--- src/rtl/dram_bridge.sv ---
// dram_bridge: turns MEM's single-cycle RAM strobe into a registered
// request/grant/response bus transaction. It stalls the pipeline while the
// transaction is outstanding and handles flushes and bus timeouts.
module dram_bridge #(
    parameter int TIMEOUT_CYCLES = 255,
    parameter int CNT_W          = 8
) (
    input  logic        clk,
    input  logic        rst,
    input  logic        ram_en,
    input  logic [3:0]  ram_write_en,
    input  logic [31:0] ram_addr,
    input  logic [31:0] ram_write_data,
    input  logic        flush,
    output logic        stall_req,
    output logic [31:0] ram_read_data,
    output logic        bus_err,
    output logic        bus_req,
    output logic        bus_wr,
    output logic [3:0]  bus_wstrb,
    output logic [31:0] bus_addr,
    output logic [31:0] bus_wdata,
    input  logic        bus_gnt,
    input  logic        bus_rvalid,
    input  logic [31:0] bus_rdata
);

    typedef enum logic [1:0] {IDLE, REQ, RESP, DONE} state_t;

    // Command fields latched at issue and held on the bus until grant
    typedef struct packed {
        logic        wr;
        logic [3:0]  wstrb;
        logic [31:0] addr;
        logic [31:0] wdata;
    } bus_cmd_t;

    // The counter starts at 0 in the first REQ cycle, so the cycle that sees
    // CNT_LAST is the TIMEOUT_CYCLES-th cycle spent in REQ/RESP.
    localparam logic [CNT_W-1:0] CNT_LAST = CNT_W'(TIMEOUT_CYCLES - 1);

    state_t             state, state_nxt;
    logic [CNT_W-1:0]   cnt, cnt_nxt;
    logic               discard, discard_nxt;
    bus_cmd_t           cmd, cmd_nxt;
    logic               req_nxt;
    logic [31:0]        rdata_nxt;
    logic               err_nxt;
    logic               stall_raw;
    logic               timeout;

    assign timeout = (cnt == CNT_LAST);
    assign {bus_wr, bus_wstrb, bus_addr, bus_wdata} = cmd;

    // Reset is folded in so the stall is also 0 while rst is held low
    assign stall_req = rst & ~flush & stall_raw;

    // Next-state, next register values and the raw stall request
    always_comb begin
        state_nxt   = state;
        cnt_nxt     = cnt;
        discard_nxt = discard;
        cmd_nxt     = cmd;
        req_nxt     = bus_req;
        rdata_nxt   = ram_read_data;
        err_nxt     = 1'b0;
        stall_raw   = 1'b0;
        case (state)
            IDLE: begin
                if (ram_en && !flush) begin
                    stall_raw   = 1'b1;
                    cmd_nxt.wr    = |ram_write_en;
                    cmd_nxt.wstrb = ram_write_en;
                    cmd_nxt.addr  = ram_addr;
                    cmd_nxt.wdata = ram_write_data;
                    req_nxt     = 1'b1;
                    cnt_nxt     = '0;
                    discard_nxt = 1'b0;
                    state_nxt   = REQ;
                end
            end
            REQ: begin
                stall_raw = 1'b1;
                if (bus_gnt && bus_rvalid) begin
                    // Zero-wait slave: accepted and answered in one cycle
                    req_nxt = 1'b0;
                    cnt_nxt = '0;
                    if (flush) begin
                        state_nxt = IDLE;
                    end else begin
                        if (!cmd.wr) rdata_nxt = bus_rdata;
                        state_nxt = DONE;
                    end
                end else if (flush && !bus_gnt) begin
                    // Not yet accepted by the slave, so it can be withdrawn
                    req_nxt   = 1'b0;
                    cnt_nxt   = '0;
                    state_nxt = IDLE;
                end else if (timeout) begin
                    req_nxt = 1'b0;
                    err_nxt = 1'b1;
                    cnt_nxt = '0;
                    if (flush) begin
                        state_nxt = IDLE;
                    end else begin
                        if (!cmd.wr) rdata_nxt = '0;
                        state_nxt = DONE;
                    end
                end else begin
                    cnt_nxt = cnt + 1'b1;
                    if (bus_gnt) begin
                        // Granted alongside a flush: response must still be
                        // consumed, but it is thrown away
                        req_nxt     = 1'b0;
                        discard_nxt = flush;
                        state_nxt   = RESP;
                    end
                end
            end
            RESP: begin
                stall_raw = ~discard;
                if (bus_rvalid) begin
                    cnt_nxt     = '0;
                    discard_nxt = 1'b0;
                    if (discard || flush) begin
                        state_nxt = IDLE;
                    end else begin
                        if (!cmd.wr) rdata_nxt = bus_rdata;
                        state_nxt = DONE;
                    end
                end else if (timeout) begin
                    err_nxt     = 1'b1;
                    cnt_nxt     = '0;
                    discard_nxt = 1'b0;
                    if (discard || flush) begin
                        state_nxt = IDLE;
                    end else begin
                        if (!cmd.wr) rdata_nxt = '0;
                        state_nxt = DONE;
                    end
                end else begin
                    cnt_nxt = cnt + 1'b1;
                    if (flush) discard_nxt = 1'b1;
                end
            end
            DONE: begin
                // One unstalled cycle lets MEM consume ram_read_data; ram_en
                // is still high for the same instruction, so never reissue
                state_nxt = IDLE;
            end
            default: state_nxt = IDLE;
        endcase
    end

    // State and all registered outputs
    always_ff @(posedge clk or negedge rst) begin
        if (!rst) begin
            state         <= IDLE;
            cnt           <= '0;
            discard       <= 1'b0;
            cmd           <= '0;
            bus_req       <= 1'b0;
            ram_read_data <= '0;
            bus_err       <= 1'b0;
        end else begin
            state         <= state_nxt;
            cnt           <= cnt_nxt;
            discard       <= discard_nxt;
            cmd           <= cmd_nxt;
            bus_req       <= req_nxt;
            ram_read_data <= rdata_nxt;
            bus_err       <= err_nxt;
        end
    end

endmodule

--- config.mk ---
export PLATFORM = asap7
export DESIGN_NAME = dram_bridge
export DESIGN_NICKNAME = d
export VERILOG_FILES = /design/src/rtl/dram_bridge.sv
export SDC_FILE = /design/constraint.sdc
export NUM_CORES = 1
export LEC_CHECK = 0
export BUFFER_PORTS_ARGS = -buffer_cell BUFx2_ASAP7_75t_R
export CORE_UTILIZATION = 53
export CORNER = TC
export CTS_BUF_LIST = BUFx8_ASAP7_75t_R
export CTS_CLUSTER_SIZE = 25
export DETAILED_ROUTE_END_ITERATION = 8
export GPL_ROUTABILITY_DRIVEN = 0
export HOLD_SLACK_MARGIN = 12.0
export PLACE_DENSITY = 0.84
export SLEW_MARGIN = 40
export SYNTH_ARGS = -nofsm -noshare
export SYNTH_HDL_FRONTEND = slang
export SYNTH_SLANG_ARGS = --single-unit
--- constraint.sdc ---
# times in ps, capacitances in fF
create_clock -name clk -period 387 [get_ports clk]
set_clock_uncertainty 15 [all_clocks]
set_input_delay 58.05 -clock clk [delete_from_list [all_inputs] [get_ports clk]]
set_output_delay 58.05 -clock clk [all_outputs]
set_load 10 [all_outputs]
## Word level (Yosys, flattened, before mapping)

Index checks and enable logic that the tools add are counted.
W data, S select, Z words.

| word-level totals | value |
|---|---|
| flip-flop bits (word level) | 114 |
| input bits | 106 |
| output and inout bits | 104 |
| logic and storage cells | 99 |

| cells by class | value |
|---|---|
| add/subtract/negate cells | 1 |
| equality and inequality tests | 17 |
| multiplexer cells | 50 |
| bitwise logic cells | 4 |
| reductions and logical operators | 17 |

Operator list:

| operator | number |
|---|---|
| $mux W32 | 11 |
| $pmux W32 S2 | 1 |
| $mux W8 | 5 |
| $pmux W8 S3 | 1 |
| $mux W1 | 18 |
| $mux W2 | 9 |
| $reduce_and A7 Y1 | 2 |
| $ne A2 B2 Y1 const B | 6 |
| $ne A3 B3 Y1 const B | 4 |
| $add A8 B1 Y8 const B | 1 |
| $eq A8 B8 Y1 const B | 1 |
| $ne A4 B4 Y1 const B | 2 |
| $pmux W2 S4 | 1 |
| $pmux W1 S3 | 2 |
| $reduce_and A3 Y1 | 2 |
| $ne A5 B5 Y1 const B | 1 |
| $eq A2 B2 Y1 const B | 2 |
| $pmux W1 S2 | 2 |
| $reduce_and A2 Y1 | 2 |
| $reduce_bool A2 Y1 | 2 |
| $reduce_or A4 Y1 | 1 |
| $logic_and A1 B1 Y1 | 3 |
| $reduce_bool A3 Y1 | 1 |
| $and A1 B1 Y1 | 2 |
| other kinds (5) | 7 |

## Logic depth before layout (Yosys ltp)

Gate-level depths: netlist of the first run.

| depth | value |
|---|---|
| depth after elaboration | 6 |
| gate-level depth with buffers | 8 |
| depth with buffers taken out | 6 |

## Worst setup path before layout of the first run

Ideal clock, no wire load.

| path | value |
|---|---|
| path type | flip-flop to output port |
| from | register state[1] |
| to | output stall_req |
| arrival time | 251.2 ps |
| required time | 314.0 ps |
| slack | 62.8 ps |
| cell stages (with the launch flop) | 8 |
| buffers on the path | 2 |
| path through | DFFASRHQNx1 > BUFx6f > NAND2x1 > AOI21x1 > OR2x2 > BUFx2 > INVx1 > AND4x1 |

| on the way | value |
|---|---|
| longest elaborated chain between the ends | 3 |
| elaborated cells between the ends (all ways) | 5 |
| classes of those cells | eq/ne (2); mux (1); bitwise (1); reduce/logical (1) |

Ends and longest elaborated chain:

| element | line | source |
|---|---|---|
| from (decl) | 42 | `state_t state, state_nxt;` |
| from (signal assigned) | 166 | `state <= state_nxt;` |
| $eq A2 B2 Y1 (tied with other cells) | 68 | `case (state)` |
| $pmux W1 S3 (*) | 68 |  |
| $and A1 B1 Y1 (*) | 56 | `assign stall_req = rst & ~flush & stall_raw;` |
| to (decl) | 15 | `output logic stall_req,` |

Mark *: on every way between the ends. The rest lies on a longest branch, timed or not.

## Worst setup path after layout of the first run

| path | value |
|---|---|
| from | register state[0] |
| to | output stall_req |

The elaborated chain is that of the path after synthesis.

==> results.ini, run 1 <==
[clocking]
insertion_delay_ps=61
htreeDepth=4
clockBufferDepth=2
cts_sinks=114
root_buffer=BUFx8
cts_tree=done
path_clk_slew_ps=14
cts_buffers=17

[setup_path]
startpoint_type=flip-flop
cp.arrival_ps=301
critPathRequiredTime_ps=314
end_kind=primary output
crit_fanout=8
critPathKind=flip-flop to primary output

[timing]
setup_viol=0
finalSetupTns_ps=0
worst_pin_slew_ps=153.9
fmax_ghz=2.676
finalHoldViolCount=0
min_period_over_period=0.9657
min_period_ps=373.7
drv_slew=0
slew_headroom=0.5192
rsz0062_at_grt=no

[floorplanning]
die-width_um=13.98
rows=44
fp.dieH_um=13.98
start_util=0.5365
die_area_sq_um=195.4
ioPinCount=210
coreArea_sq_um=141.8

[global_route]
grt_pass1_vias=5579
grt_use_total=0.1057
grt.overflow.total=0
grt_max_degree=115
grt_pass1_wl_um=2637

[outcome]
outcome=finished clean

[cells_and_area]
fin_nets=966
drive_gt1_frac=0.4364
diodes=0
design_area_sq_um=103.3
syn_to_final_growth_pct=35.77
finalNonFillerCells=961

[synthesis]
yosys.area.top_type=DFFASRHQNx1
synth_top_flop_cell=DFFASRHQNx1
yosys_warnings=1
ys_seq_area_frac=0.5681
postSynthCellCount=528
synth_common_cells=114 x DFFASRHQNx1, 113 x INVx1, 76 x AND2x2
syn_area_sq_um=76.06
ys_types=28
synth-seq-cells=114
yosysMostFrequentCell=DFFASRHQNx1
syn_area_per_cell_sq_um=0.1441
yosys-top-cells-area=DFFASRHQNx1 57%, AND2x2 8.7%, AO21x1 8.6%
synth_top_area_frac=0.5681
synthArstFlopShare=1.000

[detailed_routing]
drc=0
dr.pass1.iters=3
via_per_inst=6.118
wl_um=1681
wl_per_cell_um=1.749
num_vias=5879
dr.first_iter.drc_count=143
ant_nets=0

[placed_design]
dp.cells=920
place_hpwl_um=1253
port-buffer-count=209
place_area_sq_um=97.55

[worst_hold_path]
min_path_type=input port to flip-flop

[power]
irDropWorstVdd_mv=4.469
leakagePower_nw=77.01
p_per_area_nw_per_um2=19500

[run]
maxCapViolCount=0

==> worst paths after layout <==
kind,cells past startpoint,endpoint,slack (ps),startpoint
max,7,stall_req,13,state[0]
min,3,ram_read_data[0],16,bus_rdata[0]
max reg2reg,7,ram_read_data[5],42,cnt[1]
min reg2reg,1,bus_req,42,bus_req
max in group asynchronous,6,bus_wdata[6],206,rst
min in group asynchronous,4,ram_read_data[0],30,rst
==> registers in the layout, indices dropped and copies added (netlist names) <==
| signal | flops |
|---|---|
| bus_wdata | 32 |
| bus_wr | 1 |
| ram_read_data | 32 |
| bus_req | 1 |
| discard | 1 |
| bus_err | 1 |
| cnt | 8 |
| state | 2 |
| bus_wstrb | 4 |
| bus_addr | 32 |
==> through the flow <==
step | hold slack (ps) | setup WS, ps | total power, mW | util
after floorplan | 21.89 | 62.76 | 1.463 | -
after global placement | 42.52 | 55.17 | 1.684 | 0.6881
after detailed placement | 43.46 | 52.26 | 1.694 | 0.6881
after CTS | 12.02 | 7.195 | 2.016 | 0.7201
after global routing | 12.18 | 1.742 | 2.068 | 0.7284
final | 16.01 | 13.27 | 2.014 | 0.7284
==> metal layers <==
metal	vias to the layer above	GRT usage	routed length (um)
M3	475	0.2054	818
M1	2201	-	-
M5	0	0.06206	147
M4	160	0.03799	189
M2	3043	0.2175	525
M7	-	0	0
M6	0	0	0
==> placed cells by master (no fill, tap or decap), drive strengths merged, types with 2 or more instances in the layout <==
master	n
AND2	76
AND3	37
AND4	2
AO21	106
BUF	247
DFFASRHQN	114
INV	125
NAND2	5
NOR2	6
OA21	5
OA211	3
OAI21	9
OR2	4
OR3	7
OR4	3
OR5	2
TIEHI	114
XOR2	2
==> area by class of cell <==
class / count / area [sq um]
clock buffers: 20 / 3.499
clock inverters: 12 / 0.7873
fillers: 709 / 38.51
inverters: 113 / 4.943
multi-input cells: 273 / 25.52
flip-flops and latches: 114 / 43.22
well taps: 88 / 2.566
tie cells: 114 / 4.986
repair buffers: 227 / 17.76
==> kinds of logic (layout without fill, tap and decap cells) <==
family,Yosys count,count (layout),synth area share
compound gates,127,127,0.1602
xor+xnor,3,3,0.006325
buf+inv,140,372,0.09584
flops,114,114,0.5681
other cells,1,114,0.0005750
simple gates,143,143,0.1689
==> what timing repair did <==
action | 4_1_cts | 5_1_grt
setup endpoints to repair | 1 | 1
hold buffers | 1 | 4
setup buffers | 2 | 0
hold endpoints to repair | 1 | 18
cloned | 0 | 0
gates resized for setup | 0 | 1
==> critical path, cell delays in order, from the launching register on <==
cell,delay (ps)
DFFASRHQNx1,60
BUFx3,28
NAND2x1,20
AOI21x1,15
OR2x2,37
INVx1,13
AND4x1,32
BUFx3,32
==> power by group <==
part / leakage [nW] / switching [mW] / internal [mW]
combinational: 53.0 / 0.797 / 0.326
sequential: 18.4 / 0.0479 / 0.526
clock: 5.54 / 0.134 / 0.183
Note: power is estimated with default switching activity, not from simulation.
==> run 2: changes to the inputs <==
GPL_ROUTABILITY_DRIVEN = not set   (was 0)
clock period = 410 ps   (was 387 ps; I/O delays follow)
==> results.ini, run 2 (same netlist as run 1, synthesis figures left out) <==
[power]
leakagePower_nw=75.51  ; -2.0%
power.total_mw=1.896  ; -5.9%
irDropWorstVdd_mv=4.775  ; +6.9%
p_per_area_nw_per_um2=18510  ; -5.1%

[cells_and_area]
fin_nets=959  ; -0.72%
fillers=700  ; -1.3%
syn_to_final_growth_pct=34.66
mostFrequentLayoutCell=BUFx2
final_cell_mix=210 x BUFx2, 114 x INVx1, 114 x DFFASRHQNx1, 114 x TIEHIx1, 76 x AND2x2
drive_gt1_frac=0.4324  ; -0.004056
multiInputGateArea_sq_um=25.52  ; unchanged
seqCellArea_sq_um=43.22  ; unchanged
diodes=0  ; unchanged

[detailed_routing]
ant_nets=0  ; unchanged
num_vias=5855  ; -0.41%
drc=0  ; unchanged
wl_per_cell_um=1.773  ; +1.4%
via_per_inst=6.144  ; +0.43%
m4_length_um=200  ; +5.8%
dr_wl_m3_um=815  ; -0.37%
wl_m2_um=518  ; -1.3%
dr.pass1.iters=4  ; +1
dr.first_iter.drc_count=86  ; -40%
wl_um=1690  ; +0.54%

[timing]
setup_viol=0  ; unchanged
worst_pin_slew_ps=148.9  ; -4.959 ps
slew_headroom=0.5347  ; +0.01550
fmax_ghz=2.580
finalSetupTns_ps=0  ; unchanged
min_period_ps=387.7
finalHoldViolCount=0  ; unchanged
min_period_over_period=0.9455
rsz0062_at_grt=no
drv_slew=0  ; unchanged
setup_slack_ps=22.34  ; +9.064 ps

[floorplanning]
die-width_um=13.98  ; unchanged
ioPinCount=210  ; unchanged
die_area_sq_um=195.4  ; unchanged
rows=44  ; unchanged
start_util=0.5365  ; unchanged
fp.dieH_um=13.98  ; unchanged
coreArea_sq_um=141.8  ; unchanged

[setup_path]
critPathKind=flip-flop to primary output
cp_slowest_cell=DFFASRHQNx1
startpoint_type=flip-flop
crit_path_cell_trace=NAND2x1, AOI21x1, OR2x2, INVx1, AND4x1, BUFx2
crit_fanout=8  ; unchanged
critPathRequiredTime_ps=334  ; +20 ps
cp.arrival_ps=311  ; +10 ps
crit_path_max_incr_delay_ps=81  ; +21 ps
end_kind=primary output

[clocking]
root_buffer=BUFx8
clockBufferDepth=2  ; unchanged
htreeDepth=4  ; unchanged
post_cts_resized=0  ; unchanged
path_clk_slew_ps=14  ; about the same
insertion_delay_ps=60  ; about the same
cts_sinks=114  ; unchanged
cts_tree=done
cts_buffers=17  ; unchanged

[global_route]
grt.overflow.total=0  ; unchanged
grt_pass1_vias=5613  ; +0.61%
grt_max_degree=115  ; unchanged
grt_pass1_wl_um=2654  ; +0.64%
grt_use_total=0.1071  ; +0.001365

[run]
maxCapViolCount=0  ; unchanged

[placed_design]
port-buffer-count=209  ; unchanged
place_hpwl_um=1270  ; +1.4%
place.gp.congestion=0.5677
pre_cts_slack_ps=60.24  ; +7.976 ps

[worst_hold_path]
min_path_type=input port to flip-flop

[outcome]
outcome=finished clean

## run 2: changes by cell type in the layout (fill, tap and decap cells not counted), sizes merged
cell	before	now
INV	125	124
BUF	247	240
## run 2: through the flow
stage / hold WS [ps] / instances / area [sq um] / utilization
6_report: 18.33 / 953 / 102.4 / 0.7224
5_1_grt: 15.19 / 953 / 102.4 / 0.7224
4_1_cts: 16.14 / 948 / 101.4 / 0.7153
3_5_place_dp: 42.72 / 916 / 97.09 / 0.6848
3_3_place_gp: 42.08 / 916 / 97.09 / 0.6848
2_1_floorplan: 25.34 / 641 / 81.01 / -
## run 2: timing repair
item | in CTS | in global routing
setup buffers | 0 | 2
endpoints found under the hold margin | 1 | 30
hold buffers | 1 | 1
setup endpoints to repair | 0 | 1
## run 2: metal layers
metal / vias to the layer above / track usage / part of all wire
M1: 2186 / - / -
M2: 3023 / 0.2150 / 0.31
M3: 485 / 0.2109 / 0.48
M4: 161 / 0.04085 / 0.12
M5: 0 / 0.06249 / 0.092
M6: 0 / 0 / 0
M7: - / 0 / 0
## run 2: area by class of cell
| cell class | instances | share of cell area |
|---|---|---|
| clock buffers | 20 | 0.03416 |
| tie cells | 114 | 0.04868 |
| multi-input cells | 273 | 0.2491 |
| well taps | 88 | 0.02505 |
| repair buffers | 220 | 0.1654 |
| clock inverters | 11 | 0.007402 |
| inverters | 113 | 0.04826 |
| flip-flops and latches | 114 | 0.4219 |
## run 2: critical path, delay by kind of cell, from the launching register on
family,cells,cell delay [ps]
AO/OA/AOI/OAI,1,16
flip-flops,1,81
buffers and inverters,2,51
AND/OR/NAND/NOR,3,100
## run 2: path summary, 6_finish.rpt
path | startpoint | to | slack (ps) | cells after the start
max | state[0] | stall_req | 22 | 6
min | bus_rdata[2] | ram_read_data[2] | 18 | 3
max reg2reg | cnt[1] | ram_read_data[1] | 54 | 6
min reg2reg | bus_req | bus_req | 42 | 1
max in group asynchronous | rst | state[0] | 268 | 4
min in group asynchronous | rst | bus_addr[17] | 20 | 3
## run 2: report_power, final
part / leakage [nW] / switching [mW] / internal (mW)
clock: 5.54 / 0.128 / 0.173
combinational: 51.5 / 0.745 / 0.303
sequential: 18.4 / 0.0512 / 0.496
total: 75.5 / 0.924 / 0.972
==> run 3: changes to the inputs <==
CORE_UTILIZATION = 40   (was 53)
PLACE_DENSITY = 0.67   (was 0.84)
==> results.ini, run 3 (same netlist as run 1, synthesis figures left out) <==
[floorplanning]
fp.dieH_um=15.79  ; +13%
die_area_sq_um=249.3  ; +28%
ioPinCount=210  ; unchanged
rows=50  ; +14%
start_util=0.4108  ; -0.1257
die-width_um=15.79  ; +13%
coreArea_sq_um=185.2  ; +31%

[detailed_routing]
highest_layer=M5
drc=0  ; unchanged
ant_nets=0  ; unchanged
m4_length_um=200  ; unchanged
wl_per_cell_um=1.800  ; +1.5%
via_per_inst=5.962  ; -3.0%
dr_wl_m3_um=764  ; -6.3%
wl_m2_um=635  ; +23%
wl_um=1741  ; +3.0%
dr.first_iter.drc_count=143  ; +66%
num_vias=5765  ; -1.5%
dr.pass1.iters=4  ; unchanged

[clocking]
htreeDepth=4  ; unchanged
root_buffer=BUFx8
post_cts_resized=0  ; unchanged
insertion_delay_ps=62  ; +2 ps
clockBufferDepth=2  ; unchanged
cts_sinks=114  ; unchanged
path_clk_slew_ps=15  ; about the same
cts_tree=done
cts_buffers=17  ; unchanged

[outcome]
outcome=finished clean

[run]
maxCapViolCount=0  ; unchanged

[global_route]
grt_pass1_wl_um=2671  ; +0.64%
grt.overflow.total=0  ; unchanged
grt_max_degree=115  ; unchanged
grt_use_total=0.08545  ; -0.02162
grt_pass1_vias=5185  ; -7.6%

[timing]
rsz0062_at_grt=no
setup_slack_ps=22.28  ; -0.05760 ps
min_period_ps=387.7  ; +0.05760 ps
finalSetupTns_ps=0  ; unchanged
slew_headroom=0.5101  ; -0.02463
setup_viol=0  ; unchanged
fmax_ghz=2.579  ; about the same
worst_pin_slew_ps=156.8  ; +7.882 ps
finalHoldViolCount=0  ; unchanged
min_period_over_period=0.9457  ; about the same
drv_slew=0  ; unchanged

[cells_and_area]
fillers=1076  ; +54%
seqCellArea_sq_um=43.22  ; unchanged
final_cell_mix=211 x BUFx2, 114 x DFFASRHQNx1, 114 x TIEHIx1
fin_nets=961  ; +0.21%
mostFrequentLayoutCell=BUFx2
multiInputGateArea_sq_um=25.52  ; unchanged
drive_gt1_frac=0.4348  ; +0.002463
syn_to_final_growth_pct=35.69
diodes=0  ; unchanged

[placed_design]
pre_cts_slack_ps=59.26  ; -0.9816 ps
place_hpwl_um=1266  ; -0.30%
place.gp.congestion=0.5505  ; -3.0%
port-buffer-count=209  ; unchanged

[setup_path]
critPathRequiredTime_ps=334  ; about the same
end_kind=primary output
cp.arrival_ps=311  ; about the same
startpoint_type=flip-flop
critPathKind=flip-flop to primary output
crit_fanout=8  ; unchanged

[power]
irDropWorstVdd_mv=4.730  ; -0.94%
leakagePower_nw=75.88  ; +0.50%
p_per_area_nw_per_um2=18430  ; -0.44%

[worst_hold_path]
min_path_type=input port to flip-flop

run 3: cell count changes in the layout (fill, tap and decap cells not counted):
cell	before	now
INVx3	2	5
INVx1	114	113
INVx2	5	1
BUFx3	5	6
CKINVDCx5p33	0	1
INVx5	1	0
BUFx2	210	211
BUFx8	20	19
INVx6	0	1
INVx4	2	4
run 3: timing repair:
item                                    4_1_cts  5_1_grt
hold buffers                                  1        2
endpoints found under the hold margin         1       34
setup buffers                                 0        2
endpoints found under the setup margin        0        1
run 3: area by class of cell:
cell class | instances | share of cell area
Inverter | 113 | 0.04789
Clock inverter | 12 | 0.01172
Multi-Input combinational cell | 273 | 0.2472
Sequential cell | 114 | 0.4187
Timing Repair Buffer | 222 | 0.1657
Tap cell | 100 | 0.02825
Clock buffer | 19 | 0.03221
Tie cell | 114 | 0.04831
run 3: worst paths after layout:
| check | startpoint | endpoint | slack (ps) | cells past startpoint |
|---|---|---|---|---|
| worst max-delay path | state[0] | stall_req | 22 | 6 |
| max in group asynchronous | rst | state[0] | 225 | 5 |
| worst min-delay path | bus_rdata[3] | ram_read_data[3] | 14 | 3 |
| worst max register to register | cnt[1] | ram_read_data[19] | 53 | 6 |
| worst min register to register | bus_req | bus_req | 42 | 1 |
| min in group asynchronous | rst | bus_addr[17] | 17 | 3 |
run 3: power by group:
part           switching, mW  internal, mW  leakage [nW]
logic                  0.743         0.304          51.8
registers             0.0492         0.496          18.4
clock network          0.141         0.169          5.68
run 3: layer usage:
metal | up-vias | GRT usage
M7 | - | 0
M6 | 0 | 0
M5 | 0 | 0.04131
M4 | 142 | 0.04230
M3 | 402 | 0.1518
M2 | 3031 | 0.1909
M1 | 2190 | -
run 3: critical path, stage by stage (launching register included):
cell and delay [ps]:
DFFASRHQNx1 82, NAND2x1 32, AOI21x1 15, OR2x2 37, INVx1 13, AND4x1 31
BUFx2 38
run 3: through the flow:
step | hold WS, ps | instances | power [mW] | cell area, sq um | util
after floorplan | 25.34 | 641 | 1.381 | 81.01 | -
after global placement | 42.30 | 929 | 1.593 | 97.53 | 0.5267
after detailed placement | 43.07 | 929 | 1.596 | 97.53 | 0.5267
after CTS | 14.18 | 961 | 1.908 | 102.1 | 0.5516
after global routing | 12.65 | 967 | 1.960 | 103.2 | 0.5574
final | 14.35 | 967 | 1.902 | 103.2 | 0.5574
